### src/rtl/wasm_frame_ctrl.sv
// wasm_frame_ctrl: WebAssembly call-frame sequencer driving the SuperStack
// command port as a series of two-cycle stack ops (issue, then check).
// Ports: cmd_* command in (valid/ready), rsp_* response out (held until
// rsp_ready), st_* SuperStack op/operands out, st_index/out/getter/error in.
module wasm_frame_ctrl #(
  parameter int WIDTH  = 8,
  parameter int DEPTH  = 3,
  parameter int FRAMES = 8
) (
  input  logic             clk,
  input  logic             reset,
  input  logic             cmd_valid,
  output logic             cmd_ready,
  input  logic [2:0]       cmd_op,
  input  logic [DEPTH:0]   cmd_arg,
  input  logic [DEPTH:0]   cmd_nlocals,
  output logic             rsp_valid,
  input  logic             rsp_ready,
  output logic [WIDTH-1:0] rsp_data,
  output logic [2:0]       rsp_error,
  output logic [2:0]       st_op,
  output logic [WIDTH-1:0] st_data,
  output logic [DEPTH:0]   st_offset,
  output logic [DEPTH:0]   st_lower_limit,
  output logic [DEPTH:0]   st_upper_limit,
  output logic [DEPTH:0]   st_underflow_limit,
  output logic             st_dropTos,
  input  logic [DEPTH:0]   st_index,
  input  logic [WIDTH-1:0] st_out,
  input  logic [WIDTH-1:0] st_getter,
  input  logic [1:0]       st_error
);

  localparam int AW = DEPTH + 1;
  localparam int CW = AW + 1;
  localparam int FW = $clog2(FRAMES + 1);
  localparam int RW = (FRAMES > 1) ? $clog2(FRAMES) : 1;
  localparam logic [AW-1:0] MAX_STACK = '1;

  localparam logic [2:0] OP_CALL = 3'd1;
  localparam logic [2:0] OP_RET  = 3'd2;
  localparam logic [2:0] OP_LGET = 3'd3;
  localparam logic [2:0] OP_LSET = 3'd4;
  localparam logic [2:0] OP_LTEE = 3'd5;

  localparam logic [2:0] ST_NONE = 3'd0;
  localparam logic [2:0] ST_PUSH = 3'd1;
  localparam logic [2:0] ST_IRST = 3'd4;
  localparam logic [2:0] ST_UGET = 3'd6;
  localparam logic [2:0] ST_USET = 3'd7;

  localparam logic [2:0] E_OK   = 3'd0;
  localparam logic [2:0] E_UND  = 3'd1;
  localparam logic [2:0] E_OVF  = 3'd2;
  localparam logic [2:0] E_IDX  = 3'd3;
  localparam logic [2:0] E_FOVF = 3'd4;
  localparam logic [2:0] E_FUND = 3'd5;
  localparam logic [2:0] E_AR   = 3'd6;

  typedef enum logic [1:0] {
    S_IDLE, S_ISSUE, S_CHECK, S_RESP
  } state_t;

  state_t            state_q, state_d;
  logic [AW-1:0]     base_q, base_d;
  logic [AW-1:0]     limit_q, limit_d;
  logic [FW-1:0]     depth_q, depth_d;
  logic [2:0]        op_q, op_d;
  logic [AW-1:0]     arg_q, arg_d;
  logic [AW-1:0]     nl_q, nl_d;
  logic [AW-1:0]     idx_q, idx_d;
  logic [CW-1:0]     cnt_q, cnt_d;
  logic [CW-1:0]     last_q, last_d;
  logic [WIDTH-1:0]  getter_q, getter_d;
  logic [WIDTH-1:0]  rdata_q, rdata_d;
  logic [2:0]        rerr_q, rerr_d;
  logic [2*AW-1:0]   rec_q [FRAMES];

  logic              push_rec, commit;
  logic [RW-1:0]     wr_ptr, rd_ptr;
  logic [AW-1:0]     avail, nloc;
  logic [2:0]        pre_err;
  logic [CW-1:0]     pre_nops;
  logic [2:0]        c_op;
  logic [AW-1:0]     c_idx, c_n, c_l;
  logic              is_last, d_call, d_lset;
  logic              d_ret_get, d_ret_set, d_ret_ir;
  logic              d_lg_get, d_lg_push, dec_get;
  logic [AW-1:0]     half;

  assign wr_ptr = RW'(depth_q);
  assign rd_ptr = RW'(depth_q - 1'b1);
  assign avail  = st_index - limit_q;
  assign nloc   = limit_q - base_q;

  // Zero-op commands commit straight from IDLE using the live command.
  assign c_op  = (state_q == S_IDLE) ? cmd_op : op_q;
  assign c_idx = (state_q == S_IDLE) ? st_index : idx_q;
  assign c_n   = (state_q == S_IDLE) ? cmd_arg : arg_q;
  assign c_l   = (state_q == S_IDLE) ? cmd_nlocals : nl_q;

  // RETURN runs GET/SET pairs on even/odd steps, INDEX_RESET last.
  assign is_last   = (cnt_q == last_q);
  assign half      = cnt_q[AW:1];
  assign d_call    = (op_q == OP_CALL);
  assign d_ret_get = (op_q == OP_RET) && !is_last && !cnt_q[0];
  assign d_ret_set = (op_q == OP_RET) && !is_last && cnt_q[0];
  assign d_ret_ir  = (op_q == OP_RET) && is_last;
  assign d_lg_get  = (op_q == OP_LGET) && (cnt_q == '0);
  assign d_lg_push = (op_q == OP_LGET) && (cnt_q != '0);
  assign d_lset    = (op_q == OP_LSET) || (op_q == OP_LTEE);
  assign dec_get   = d_ret_get || d_lg_get;

  always_comb begin
    pre_err  = E_OK;
    pre_nops = '0;
    case (cmd_op)
      OP_CALL: begin
        pre_nops = {1'b0, cmd_nlocals};
        if (depth_q == FW'(FRAMES))
          pre_err = E_FOVF;
        else if (cmd_arg > avail)
          pre_err = E_AR;
        else if (({1'b0, st_index} + {1'b0, cmd_nlocals})
                 > {1'b0, MAX_STACK})
          pre_err = E_OVF;
      end
      OP_RET: begin
        pre_nops = {cmd_arg, 1'b1};
        if (depth_q == '0)
          pre_err = E_FUND;
        else if (cmd_arg > avail)
          pre_err = E_AR;
      end
      OP_LGET: begin
        pre_nops = CW'(2);
        if (cmd_arg >= nloc)
          pre_err = E_IDX;
        else if (st_index == MAX_STACK)
          pre_err = E_OVF;
      end
      OP_LSET, OP_LTEE: begin
        pre_nops = CW'(1);
        if (cmd_arg >= nloc)
          pre_err = E_IDX;
        else if (st_index == limit_q)
          pre_err = E_UND;
      end
      default: ;
    endcase
  end

  always_ff @(posedge clk) begin
    if (reset) begin
      state_q  <= S_IDLE;
      base_q   <= '0;
      limit_q  <= '0;
      depth_q  <= '0;
      op_q     <= '0;
      arg_q    <= '0;
      nl_q     <= '0;
      idx_q    <= '0;
      cnt_q    <= '0;
      last_q   <= '0;
      getter_q <= '0;
      rdata_q  <= '0;
      rerr_q   <= E_OK;
    end else begin
      state_q  <= state_d;
      base_q   <= base_d;
      limit_q  <= limit_d;
      depth_q  <= depth_d;
      op_q     <= op_d;
      arg_q    <= arg_d;
      nl_q     <= nl_d;
      idx_q    <= idx_d;
      cnt_q    <= cnt_d;
      last_q   <= last_d;
      getter_q <= getter_d;
      rdata_q  <= rdata_d;
      rerr_q   <= rerr_d;
    end
  end

  always_ff @(posedge clk) begin
    if (push_rec)
      rec_q[wr_ptr] <= {base_q, limit_q};
  end

  always_comb begin
    state_d  = state_q;
    base_d   = base_q;
    limit_d  = limit_q;
    depth_d  = depth_q;
    op_d     = op_q;
    arg_d    = arg_q;
    nl_d     = nl_q;
    idx_d    = idx_q;
    cnt_d    = cnt_q;
    last_d   = last_q;
    getter_d = getter_q;
    rdata_d  = rdata_q;
    rerr_d   = rerr_q;
    push_rec = 1'b0;
    commit   = 1'b0;
    unique case (state_q)
      S_IDLE: if (cmd_valid) begin
        op_d    = cmd_op;
        arg_d   = cmd_arg;
        nl_d    = cmd_nlocals;
        idx_d   = st_index;
        cnt_d   = '0;
        last_d  = pre_nops - 1'b1;
        rdata_d = '0;
        rerr_d  = pre_err;
        if (pre_err != E_OK) begin
          state_d = S_RESP;
        end else if (pre_nops == '0) begin
          state_d = S_RESP;
          commit  = 1'b1;
        end else begin
          state_d = S_ISSUE;
        end
      end
      S_ISSUE: state_d = S_CHECK;
      S_CHECK: begin
        if (dec_get)
          getter_d = st_getter;
        if (st_error != 2'd0) begin
          rerr_d  = {1'b0, st_error};
          rdata_d = '0;
          state_d = S_RESP;
        end else if (is_last) begin
          commit  = 1'b1;
          state_d = S_RESP;
          if (op_q == OP_LGET)
            rdata_d = getter_q;
        end else begin
          cnt_d   = cnt_q + 1'b1;
          state_d = S_ISSUE;
        end
      end
      S_RESP: if (rsp_ready) state_d = S_IDLE;
      default: state_d = S_IDLE;
    endcase
    if (commit && c_op == OP_CALL) begin
      push_rec = 1'b1;
      depth_d  = depth_q + 1'b1;
      base_d   = c_idx - c_n;
      limit_d  = c_idx + c_l;
    end else if (commit && c_op == OP_RET) begin
      depth_d           = depth_q - 1'b1;
      {base_d, limit_d} = rec_q[rd_ptr];
    end
  end

  always_comb begin
    st_op          = ST_NONE;
    st_data        = '0;
    st_offset      = '0;
    st_lower_limit = '0;
    st_upper_limit = '0;
    st_dropTos     = 1'b0;
    if (state_q == S_ISSUE) begin
      unique case (1'b1)
        d_call: st_op = ST_PUSH;
        d_ret_get: begin
          st_op          = ST_UGET;
          st_lower_limit = idx_q - arg_q;
          st_upper_limit = idx_q;
          st_offset      = half;
        end
        d_ret_set: begin
          st_op          = ST_USET;
          st_data        = getter_q;
          st_lower_limit = base_q;
          st_upper_limit = idx_q;
          st_offset      = half;
        end
        d_ret_ir: begin
          st_op     = ST_IRST;
          st_offset = base_q + arg_q;
        end
        d_lg_get: begin
          st_op          = ST_UGET;
          st_lower_limit = base_q;
          st_upper_limit = limit_q;
          st_offset      = arg_q;
        end
        d_lg_push: begin
          st_op   = ST_PUSH;
          st_data = getter_q;
        end
        d_lset: begin
          st_op          = ST_USET;
          st_data        = st_out;
          st_lower_limit = base_q;
          st_upper_limit = limit_q;
          st_offset      = arg_q;
          st_dropTos     = (op_q == OP_LSET);
        end
        default: ;
      endcase
    end
  end

  assign cmd_ready          = (state_q == S_IDLE);
  assign rsp_valid          = (state_q == S_RESP);
  assign rsp_data           = rdata_q;
  assign rsp_error          = rerr_q;
  assign st_underflow_limit = limit_q;

endmodule

### config.mk
export PLATFORM = ihp-sg13g2
export DESIGN_NAME = wasm_frame_ctrl
export DESIGN_NICKNAME = d
export VERILOG_FILES = /design/src/rtl/wasm_frame_ctrl.sv
export SDC_FILE = /design/constraint.sdc
export NUM_CORES = 1
export LEC_CHECK = 0
export BUFFER_PORTS_ARGS = -buffer_cell sg13g2_buf_2
export CAP_MARGIN = 40
export CORE_UTILIZATION = 55
export CTS_BUF_LIST = sg13g2_buf_16
export DETAILED_ROUTE_END_ITERATION = 7
export PLACE_DENSITY = 0.78
export RECOVER_POWER = 25
export REMOVE_ABC_BUFFERS = 1
export SETUP_SLACK_MARGIN = 0.02
export SYNTH_ARGS = -nofsm -noshare
export SYNTH_HDL_FRONTEND = slang
export SYNTH_SLANG_ARGS = --single-unit
### constraint.sdc
create_clock -name clk -period 2.6 [get_ports clk]
set_clock_uncertainty 0.05 [all_clocks]
set_input_delay 0.52 -clock clk [delete_from_list [all_inputs] [get_ports clk]]
set_output_delay 0.52 -clock clk [all_outputs]
set_load 0.02 [all_outputs]
==> impl_metrics.csv, run 1 <==
group,metric,value,unit
timing,setup_violation_total_in_the_final_timing_report,0,
placement,postPlaceCellArea,15000,µm²
run_status,violated_checks,"max-fanout violations",
die,fp.dieH,194,µm
pwr,cellLeakagePower,582,nW
worst_setup_path,worst_path_max_delay_cell,"dfrbpq_1",
die,floorplan.rows,41,
yosys,postSynthRegisterBits,122,
timing,fanout_violations,1,
yosys,ys_seq_area_frac,0.430,
worst_setup_path,timing.critical_path.from_type,"flip-flop",
routing,viasPerCell,6.21,
worst_setup_path,worst-r2r-cell-count,8,
global_route,grt_first_pass_wirelength,45100,µm
clock_network,number_of_setup_buffers_added_after_cts,0,
timing,drv_slew,0,
cells_and_area,area_growth,23.9,%
timing,max_freq,430,MHz
die,core_area,24500,µm²
die,floorplan.die.width,194,µm
clock_network,insertion_delay,0.29,ns
clock_network,cts-resized-gates,0,
global_route,grt_start_max_net_pins,17,
routing,drt_drc_violations_left,0,
clock_network,buffer_type_at_the_clock_tree_root,"buf_16",
clock_network,cts_num_sinks,122,
timing,fin_crit,2.32,ns
yosys,synth_top_cell_by_area,"dfrbpq_1",
run_status,run_status,"finished with violations",
die,num_tap_cells,0,
cells_and_area,layout.cells.most_common_list,"122 x dfrbpq_1, 122 x tiehi, 82 x buf_1, 80 x mux2_1, 68 x nand2_1",
global_route,vias_in_the_first_global_route,6647,
worst_setup_path,worstSetupPathDepth,9,
timing,period_share,0.893,
routing,first_iteration_detailed_routing_drc_count,323,
cells_and_area,layout-drive-gt1-share,0.112,
clock_network,clock_path_buffers,3,
routing,routed_wl,29300,µm
yosys,post-synth-top-area-fraction,0.430,
clock_network,cts-htree-levels,5,
cells_and_area,fin_area,17200,µm²
global_route,gr-total-overflow,0,
worst_setup_path,rrSetupSlack,0.55,ns
routing,drt_antenna_net_count,0,
yosys,yosysWarningCount,1,
yosys,synth.cell_area,13900,µm²
die,design.die.area,37700,µm²
worst_setup_path,path_buf_inv,2,
cells_and_area,fin_nets,1096,
yosys,syn_area_per_cell,16.6,µm²
routing,wl_per_cell,27.5,µm
min_path,min-delay-path-class,"flip-flop to flip-flop",
timing,grt_setup_unrepaired,"false",
clock_network,numCtsBuffers,49,
global_route,antenna_found_initial,0,
clock_network,cts_tree,"built",
timing,final_hold_viol_count,0,
routing,route.metal3.wl,13600,µm
routing,drt_pre_antenna_iters,4,
die,initial_utilization,0.567,
placement,dp_hpwl,21700,µm
worst_setup_path,timing.critical_path.arrival,1.75,ns
worst_setup_path,setup.worst_path.end_class,"output port",
timing,totalNegativeSetupSlack,0,ns
clock_network,hold_buffers,0,
yosys,ys_top_cells_by_area,"dfrbpq_1 43%, mux2_1 10%, a21oi_1 4.4%",
pwr,power_density,391,nW/µm²
yosys,dominantRegCellSynth,"dfrbpq_1",
worst_setup_path,timing.setup.critical_path_class,"flip-flop to output port",
global_route,gr-usage-all-layers,0.106,
worst_setup_path,biggest_cell_delay_along_the_critical_path,0.25,ns
yosys,syn-instance-count,837,
pwr,report.power.total,0.00675,W
timing,worst-slew-pin-transition,0.823,ns
timing,maxSlewHeadroom,0.672,
die,floorplan.io_pins,78,
cells_and_area,number_of_antenna_diodes,0,
clock_network,clk_pin_slew_worst_paths,0.02,ns
worst_setup_path,crit_path_max_fanout,7,
placement,io_buffers,77,
routing,wirelength_metal2,14500,µm
routing,metal4WireLength,1150,µm
routing,num_vias,6598,
routing,top_layer_used,"Metal4",
min_path,worst_hold_path.num_cells,2,
worst_setup_path,worstPathRequired,2.03,ns
pwr,ir_worst_vdd,6.24,mV
cells_and_area,num-fill-cells,1122,
worst_setup_path,critical_path.cell_chain,"xnor2_1, nand3_1, or2_1, buf_1, nand2b_1, o21ai_1, a22oi_1, nor2_1, buf_2",
placement,gp_congestion,0.518,
worst_setup_path,cp_top_family,"simple AND/OR/NAND/NOR gates",
yosys,synth_cell_types,37,
job,max_cap_violations,0,
report_power, final:
group / total [W] / internal [W] / switching, W
clock network: 0.00362 / 0.00273 / 0.000891
logic: 0.000488 / 0.000176 / 0.000312
registers: 0.00264 / 0.00260 / 0.0000352
worst paths after layout:
path | start | endpoint
worst max-delay path | cnt_q[2] | st_offset[1]
worst min-delay path | nl_q[3] | nl_q[3]
worst max register to register | state_q[0] | rec_q[1][1]
worst min register to register | nl_q[3] | nl_q[3]
cell usage after synthesis, types with 2 or more instances:
master and count:
xnor2_1 31, nor2_1 64, and3_2 2, nand2b_1 21, a22oi_1 43, buf_2 21, nand3_1 15, and2_1 21
a21oi_1 67, a21o_1 8, or3_1 4, xor2_1 16, mux4_1 14, dfrbpq_1 122, buf_8 7, nand2_1 68
nor2b_2 2, mux2_1 80, inv_1 28, buf_1 52, buf_4 10, nor4_1 7, or2_1 12, nand3b_1 7
a221oi_1 11, nand4_1 7, o21ai_1 55, nor4_2 3, nor2b_1 20, nor3_1 12
per-layer routing:
layer / vias to the layer above / global-route usage
Metal1: 3328 / -
Metal2: 3059 / 0.253
Metal3: 211 / 0.175
Metal4: 0 / 0.00319
Metal5: - / 0
layout make-up:
cell class	instances	area [µm²]	share of cell area
Tie cell	122	885	0.0514
Clock inverter	6	32.7	0.00189
Sequential cell	122	5980	0.347
Inverter	28	152	0.00884
Timing Repair Buffer	141	1130	0.0656
Multi-Input combinational cell	595	6840	0.397
Clock buffer	49	2220	0.129
worst reg2reg max path, delay by kind of cell, from the launching register on:
| kind | cells | stage delay, ns |
|---|---|---|
| buf+inv | 2 | 0.43 |
| mux | 1 | 0.23 |
| compound gates | 1 | 0.21 |
| simple gates | 4 | 0.79 |
| flops | 1 | 0.23 |
flip-flops by register name, indices dropped and copies added, names as in the netlist:
register,cells
rec_q,64
getter_q,8
rsp_data,8
cnt_q,5
last_q,5
arg_q,4
base_q,4
depth_q,4
idx_q,4
nl_q,4
st_underflow_limit,4
op_q,3
rsp_error,3
state_q,2
kinds of logic after synthesis:
group,synth area share
multiplexers,0.143
flip-flops,0.430
XOR/XNOR,0.0490
AO/OA/AOI/OAI,0.134
buffers and inverters,0.0773
AND/OR/NAND/NOR,0.167
other,0.000522
per-stage QoR:
step                std cells  setup WS, ns  hold WS, ns   util
floorplan                 867        -0.127        0.226      -
global placement         1008         0.309        0.246  0.612
detailed placement       1008         0.272        0.247  0.612
CTS                      1063         0.144        0.258  0.704
global route             1063         0.131        0.273  0.702
finish                   1063         0.277        0.258  0.702
Power figures use the tool's default switching activity.
==> inputs of run 2 (changes only) <==
- ABC_AREA: not set -> 1
- PLACE_DENSITY: 0.78 -> 0.79
==> run 2 against run 1 <==
  * The run still ends with max-fanout violations unresolved
  * Synthesized area is 3.4% lower
  * Register-to-register slack lost 0.31 ns
  * Utilization is 1.6 points higher
  * Flip-flop and latch count is the same
  * Cell area decreased by 1.8%
  * Combinational power is 16% higher
  * Critical path depth rose by 6
  * Wire length decreased by 0.51%
  * First-iteration DRC count increased by 14%
  * Global-route usage increased by 0.25 points
  * Worst setup slack worse by 0.032 ns
  * Synthesized cell count grew 15%
  * Critical path type is now flip-flop to flip-flop
  * Largest cell class unchanged
==> impl_metrics.csv, run 2 <==
group,metric,value,unit
run_status,run_status,"finished with violations",
run_status,violated_checks,"max-fanout violations",
die,design.die.area,36600,µm²
pwr,p_seq_frac,0.389,
yosys,syn_area_per_cell,13.9,µm²
die,floorplan.io_pins,78,
cells_and_area,layout.cells.most_common_list,"178 x nand2_1, 147 x o21ai_1, 122 x dfrbpq_1, 122 x tiehi, 103 x inv_1",
clock_network,cts-resized-gates,0,
routing,drt_drc_violations_left,0,
routing,routed_wl,29100,µm
timing,fanout_violations,1,
routing,metal4WireLength,1090,µm
timing,holdWs,0.235,ns
pwr,intPower,0.00554,W
worst_setup_path,path_common_cell,"nand3_1",
yosys,ys_seq_area_frac,0.444,
clock_network,cts_tree,"built",
routing,wirelength_metal2,14700,µm
cells_and_area,fin_nets,1251,
timing,timing.final.ws_setup,0.245,ns
die,fp.dieH,191,µm
timing,max_freq,425,MHz
worst_setup_path,timing.setup.critical_path_class,"flip-flop to flip-flop",
clock_network,buffer_type_at_the_clock_tree_root,"buf_16",
routing,route.metal3.wl,13300,µm
routing,drt_pre_antenna_iters,4,
clock_network,insertion_delay,0.29,ns
die,initial_utilization,0.570,
timing,grt_setup_unrepaired,"false",
placement,io_buffers,77,
clock_network,cts-htree-levels,5,
routing,drt_antenna_net_count,0,
clock_network,numCtsBuffers,49,
pwr,ir_worst_vdd,11.3,mV
placement,dp_hpwl,22000,µm
job,max_cap_violations,0,
yosys,synth_common_cells,"178 x nand2_1, 147 x o21ai_1, 122 x dfrbpq_1",
timing,period_share,0.906,
global_route,vias_in_the_first_global_route,6995,
timing,worst-slew-pin-transition,0.408,ns
yosys,post-synth-top-area-fraction,0.444,
timing,maxSlewHeadroom,0.837,
pwr,pwr-share-comb,0.083,
clock_network,clock_path_buffers,3,
worst_setup_path,setup.worst_path.end_class,"flip-flop",
die,floorplan.die.width,191,µm
cells_and_area,area_growth,25.9,%
die,core_area,23600,µm²
timing,fin_crit,2.36,ns
timing,setup_violation_total_in_the_final_timing_report,0,
pwr,cellLeakagePower,533,nW
die,num_tap_cells,0,
min_path,min-delay-path-class,"flip-flop to flip-flop",
placement,place_worst_setup_slack,0.105,ns
yosys,synth.most_common_cell,"nand2_1",
worst_setup_path,crit_path_max_fanout,8,
yosys,synth_top_cell_by_area,"dfrbpq_1",
worst_setup_path,timing.critical_path.arrival,2.45,ns
worst_setup_path,worst_path_max_delay_cell,"dfrbpq_1",
pwr,power.share.switching,0.190,
global_route,grt_first_pass_wirelength,45900,µm
global_route,grt_start_max_net_pins,17,
pwr,p_sw,0.00130,W
global_route,gr-total-overflow,0,
yosys,dominantRegCellSynth,"dfrbpq_1",
cells_and_area,layout-drive-gt1-share,0.129,
yosys,synth.cell_area,13400,µm²
cells_and_area,number_of_antenna_diodes,0,
timing,totalNegativeSetupSlack,0,ns
cells_and_area,largest_register,"rec_q",
routing,num_vias,7107,
global_route,gr-usage-all-layers,0.108,
clock_network,number_of_setup_buffers_added_after_cts,0,
yosys,ys_top_cells_by_area,"dfrbpq_1 44%, o21ai_1 9.9%, nand2_1 9.6%",
worst_setup_path,timing.critical_path.from_type,"flip-flop",
worst_setup_path,biggest_cell_delay_along_the_critical_path,0.40,ns
yosys,yosysWarningCount,1,
timing,drv_slew,0,
timing,final_hold_viol_count,0,
routing,wl_per_cell,23.9,µm
placement,gp_congestion,0.516,
clock_network,hold_buffers,0,
cells_and_area,postLayoutCoreUtil,0.718,
routing,first_iteration_detailed_routing_drc_count,369,
clock_network,clk_pin_slew_worst_paths,0.02,ns
worst_setup_path,worstPathRequired,2.69,ns
global_route,antenna_found_initial,0,
die,floorplan.rows,40,
yosys,synth_cell_types,35,
yosys,postSynthRegisterBits,122,
pwr,pwr-share-clk,0.528,
routing,viasPerCell,5.83,
clock_network,cts_num_sinks,122,
cells_and_area,largest_register_ffs,64,
cells_and_area,layout_commonest_cell,"nand2_1",
worst_setup_path,critical_path.cell_chain,"nand2_1, a21oi_2, nand2_2, nand3_1, nand3_1, nand2_2, nand3_1, nand2_1, nand2_1, nor2b_2, nand3_1, nand2_2, nand4_1, buf_1, o21ai_1",
pwr,power_density,404,nW/µm²
yosys,syn-instance-count,966,
==> run 2: logic make-up after synthesis <==
kind of cell	synth area share
AO/OA/AOI/OAI	0.193
XOR/XNOR	0.0335
buffers and inverters	0.103
flip-flops	0.444
other	0.000540
AND/OR/NAND/NOR	0.226
==> run 2: area by class of cell <==
| type | count | area [µm²] |
|---|---|---|
| flip-flops and latches | 122 | 5980 |
| clock inverters | 6 | 32.7 |
| repair buffers | 134 | 1090 |
| clock buffers | 49 | 2220 |
| inverters | 106 | 646 |
| tie cells | 122 | 885 |
| multi-input cells | 679 | 6080 |
| fillers | 1119 | 6660 |
==> run 2: per-layer routing <==
layer | vias up | global-route usage | share of wire
Metal1 | 3635 | - | -
Metal2 | 3230 | 0.263 | 0.50
Metal3 | 234 | 0.178 | 0.46
Metal4 | 8 | 0.000608 | 0.037
Metal5 | - | 0 | 0.0014
==> run 2: worst max-delay path: cells and delay by family (launching register included) <==
| family | cells | cell delay (ns) |
|---|---|---|
| AOI/OAI and AO/OA | 2 | 0.24 |
| buffers and inverters | 1 | 0.24 |
| DFF | 1 | 0.40 |
| and+or+nand+nor | 12 | 1.27 |
==> run 2: power groups by stage <==
stage	Sequential (W)	Clock, W	Combinational [W]
3_5_place_dp	0.00268	0	0.000551
6_report	0.00266	0.00361	0.000568
2_1_floorplan	0.00267	0	0.000381
3_3_place_gp	0.00268	0	0.000546
5_1_grt	0.00267	0.00372	0.000631
4_1_cts	0.00266	0.00362	0.000558
==> run 2: worst paths after layout <==
kind	start	endpoint	slack (ns)	cells after the start
worst min-delay path	rec_q[4][4]	rec_q[4][4]	0.24	2
worst max register to register	st_underflow_limit[0]	rec_q[7][7]	0.24	15
worst max-delay path	st_underflow_limit[0]	rec_q[7][7]	0.24	15
worst min register to register	rec_q[4][4]	rec_q[4][4]	0.24	2
==> run 2: per-stage QoR <==
| stage | std cells | total power [W] | instance area (µm²) |
|---|---|---|---|
| after floorplan | 1029 | 0.00305 | 13600 |
| after global placement | 1163 | 0.00322 | 14700 |
| after detailed placement | 1163 | 0.00323 | 14700 |
| after CTS | 1218 | 0.00684 | 17000 |
| after global routing | 1218 | 0.00702 | 16900 |
| final | 1218 | 0.00684 | 16900 |
==> inputs of run 3 (changes only) <==
- clock period: 2.6 -> 2.45 ns (I/O delays scaled with it)
==> run 3 against run 2 <==
  * Largest cell class unchanged
  * The flow still finishes with violations (max-fanout violations)
  * Sequential power increased by 6%
  * Hold slack improved by 0.0014 ns
  * Cell area increased by 0.55%
  * Wire length increased by 2.2%
  * Sequential share of layout area decreased by 0.17 points
  * Critical path depth decreased by 5
==> impl_metrics.csv, run 3 (synthesized netlist as in run 2, its figures left out) <==
group,metric,value,unit
worst_setup_path,timing.critical_path.from_type,"flip-flop",
placement,placed_cells_incl_taps,1169,
cells_and_area,layout.cells.most_common_list,"178 x nand2_1, 147 x o21ai_1, 122 x tiehi, 120 x dfrbpq_1, 103 x inv_1",
clock_network,insertion_delay,0.29,ns
worst_setup_path,setup.worst_path.end_class,"output port",
worst_setup_path,timing.critical_path.to,"st_lower_limit[1]",
routing,drt_drc_violations_left,0,
global_route,gr-usage-all-layers,0.112,
worst_setup_path,critical_path.cell_chain,"xnor2_1, nand4_1, nand3b_1, inv_1, nor2_1, inv_1, nor2_1, nand3b_1, a21oi_1, buf_2",
pwr,ir_worst_vdd,5.24,mV
cells_and_area,fin_nets,1259,
worst_setup_path,cp_top_family,"simple AND/OR/NAND/NOR gates",
die,fp.dieH,191,µm
worst_setup_path,timing.setup.critical_path_class,"flip-flop to output port",
worst_setup_path,timing.critical_path.arrival,1.73,ns
worst_setup_path,path_buf_inv,3,
pwr,cellLeakagePower,526,nW
clock_network,cts-htree-levels,5,
worst_setup_path,worst_path_max_delay_cell,"nor2_1",
clock_network,clk_pin_slew_worst_paths,0.02,ns
global_route,gr-total-overflow,0,
job,max_cap_violations,0,
worst_setup_path,worstPathRequired,1.91,ns
global_route,antenna_found_initial,0,
worst_setup_path,worstReg2RegStart,"st_underflow_limit[2]",
die,floorplan.io_pins,78,
die,design.die.area,36600,µm²
cells_and_area,num-fill-cells,1122,
run_status,run_status,"finished with violations",
global_route,vias_in_the_first_global_route,7144,
cells_and_area,largest_register_ffs,64,
cells_and_area,layout-drive-gt1-share,0.138,
timing,fin_crit,2.27,ns
routing,metal4WireLength,1040,µm
timing,setup_violation_total_in_the_final_timing_report,0,
placement,place_worst_setup_slack,-0.0350,ns
global_route,grt_first_pass_wirelength,47400,µm
cells_and_area,postLayoutCoreUtil,0.722,
placement,io_buffers,77,
timing,maxSlewHeadroom,0.845,
timing,period_share,0.926,
timing,worst-slew-pin-transition,0.389,ns
cells_and_area,finish.cell_count_without_fillers,1226,
timing,totalNegativeSetupSlack,0,ns
die,floorplan.rows,40,
clock_network,buffer_type_at_the_clock_tree_root,"buf_16",
timing,timing.final.ws_setup,0.180,ns
pwr,power_density,428,nW/µm²
clock_network,cts_tree,"built",
routing,num_vias,7113,
die,floorplan.die.width,191,µm
global_route,grt_start_max_net_pins,17,
routing,drt_pre_antenna_iters,5,
clock_network,numCtsBuffers,49,
timing,grt_setup_unrepaired,"false",
clock_network,clock_path_buffers,3,
timing,drv_slew,0,
cells_and_area,number_of_antenna_diodes,0,
worst_setup_path,rr_endpoint,"rec_q[0][1]",
cells_and_area,layout_commonest_cell,"nand2_1",
worst_setup_path,worst-r2r-cell-count,21,
worst_setup_path,rrSetupSlack,0.20,ns
cells_and_area,area_growth,26.6,%
worst_setup_path,crit_path_max_fanout,7,
worst_setup_path,biggest_cell_delay_along_the_critical_path,0.25,ns
clock_network,cts_num_sinks,122,
cells_and_area,largest_register,"rec_q",
routing,wirelength_metal2,15200,µm
clock_network,hold_buffers,0,
min_path,min-delay-path-class,"flip-flop to flip-flop",
placement,gp_congestion,0.510,
routing,route.metal3.wl,13600,µm
routing,viasPerCell,5.80,
die,initial_utilization,0.570,
run_status,violated_checks,"max-fanout violations",
routing,first_iteration_detailed_routing_drc_count,396,
timing,fanout_violations,1,
die,core_area,23600,µm²
die,num_tap_cells,0,
timing,max_freq,441,MHz
worst_setup_path,worst_setup_path_startpoint,"cnt_q[0]",
routing,routed_wl,29800,µm
timing,final_hold_viol_count,0,
routing,wl_per_cell,24.3,µm
placement,dp_hpwl,22500,µm
worst_setup_path,worstSetupPathDepth,10,
timing,holdWs,0.237,ns
routing,drt_antenna_net_count,0,
[run 3: power breakdown]
group,internal [W],switching [W]
clock,0.00290,0.000939
sequential,0.00278,0.0000431
combinational,0.000205,0.000410
total,0.00589,0.00139
[run 3: what timing repair did]
| item | CTS | global route |
|---|---|---|
| setup buffers | 0 | 2 |
| setup endpoints to repair | 0 | 81 |
| resized for setup | 0 | 4 |
| hold endpoints to repair | 0 | 0 |
[run 3: metrics by stage]
step	area (µm²)	power, W
after floorplan	13600	0.00324
after global placement	14800	0.00342
after detailed placement	14800	0.00344
after CTS	17000	0.00728
after global routing	17000	0.00747
final	17000	0.00728
[run 3: area by class of cell]
| type | instances | area, µm² | share of cell area |
|---|---|---|---|
| tie cells | 122 | 885 | 0.0520 |
| clock buffers | 49 | 2220 | 0.131 |
| clock inverters | 6 | 32.7 | 0.00192 |
| repair buffers | 142 | 1180 | 0.0695 |
| multi-input cells | 679 | 6070 | 0.357 |
| flip-flops and latches | 122 | 5980 | 0.351 |
| inverters | 106 | 646 | 0.0379 |
[run 3: worst min-delay path, stage by stage, from the launching register on]
cell,delay [ns]
dfrbpq_1,0.17
nand2_1,0.04
o21ai_1,0.04
[run 3: worst min-delay path by stage]
stage | from | to | cells past startpoint | slack [ns]
floorplan | rec_q[4][2] | rec_q[4][2] | 2 | 0.22
global placement | rec_q[7][5] | rec_q[7][5] | 2 | 0.23
detailed placement | rec_q[4][7] | rec_q[4][7] | 2 | 0.23
CTS | rec_q[4][7] | rec_q[4][7] | 2 | 0.24
global route | rec_q[5][6] | rec_q[5][6] | 2 | 0.25
finish | rec_q[6][4] | rec_q[6][4] | 2 | 0.24
[run 3: layer usage]
layer / vias to the layer above / GRT usage / share of wire
Metal5: - / 0 / 0
Metal4: 0 / 0.000486 / 0.035
Metal3: 197 / 0.179 / 0.46
Metal2: 3267 / 0.278 / 0.51
Metal1: 3649 / - / -
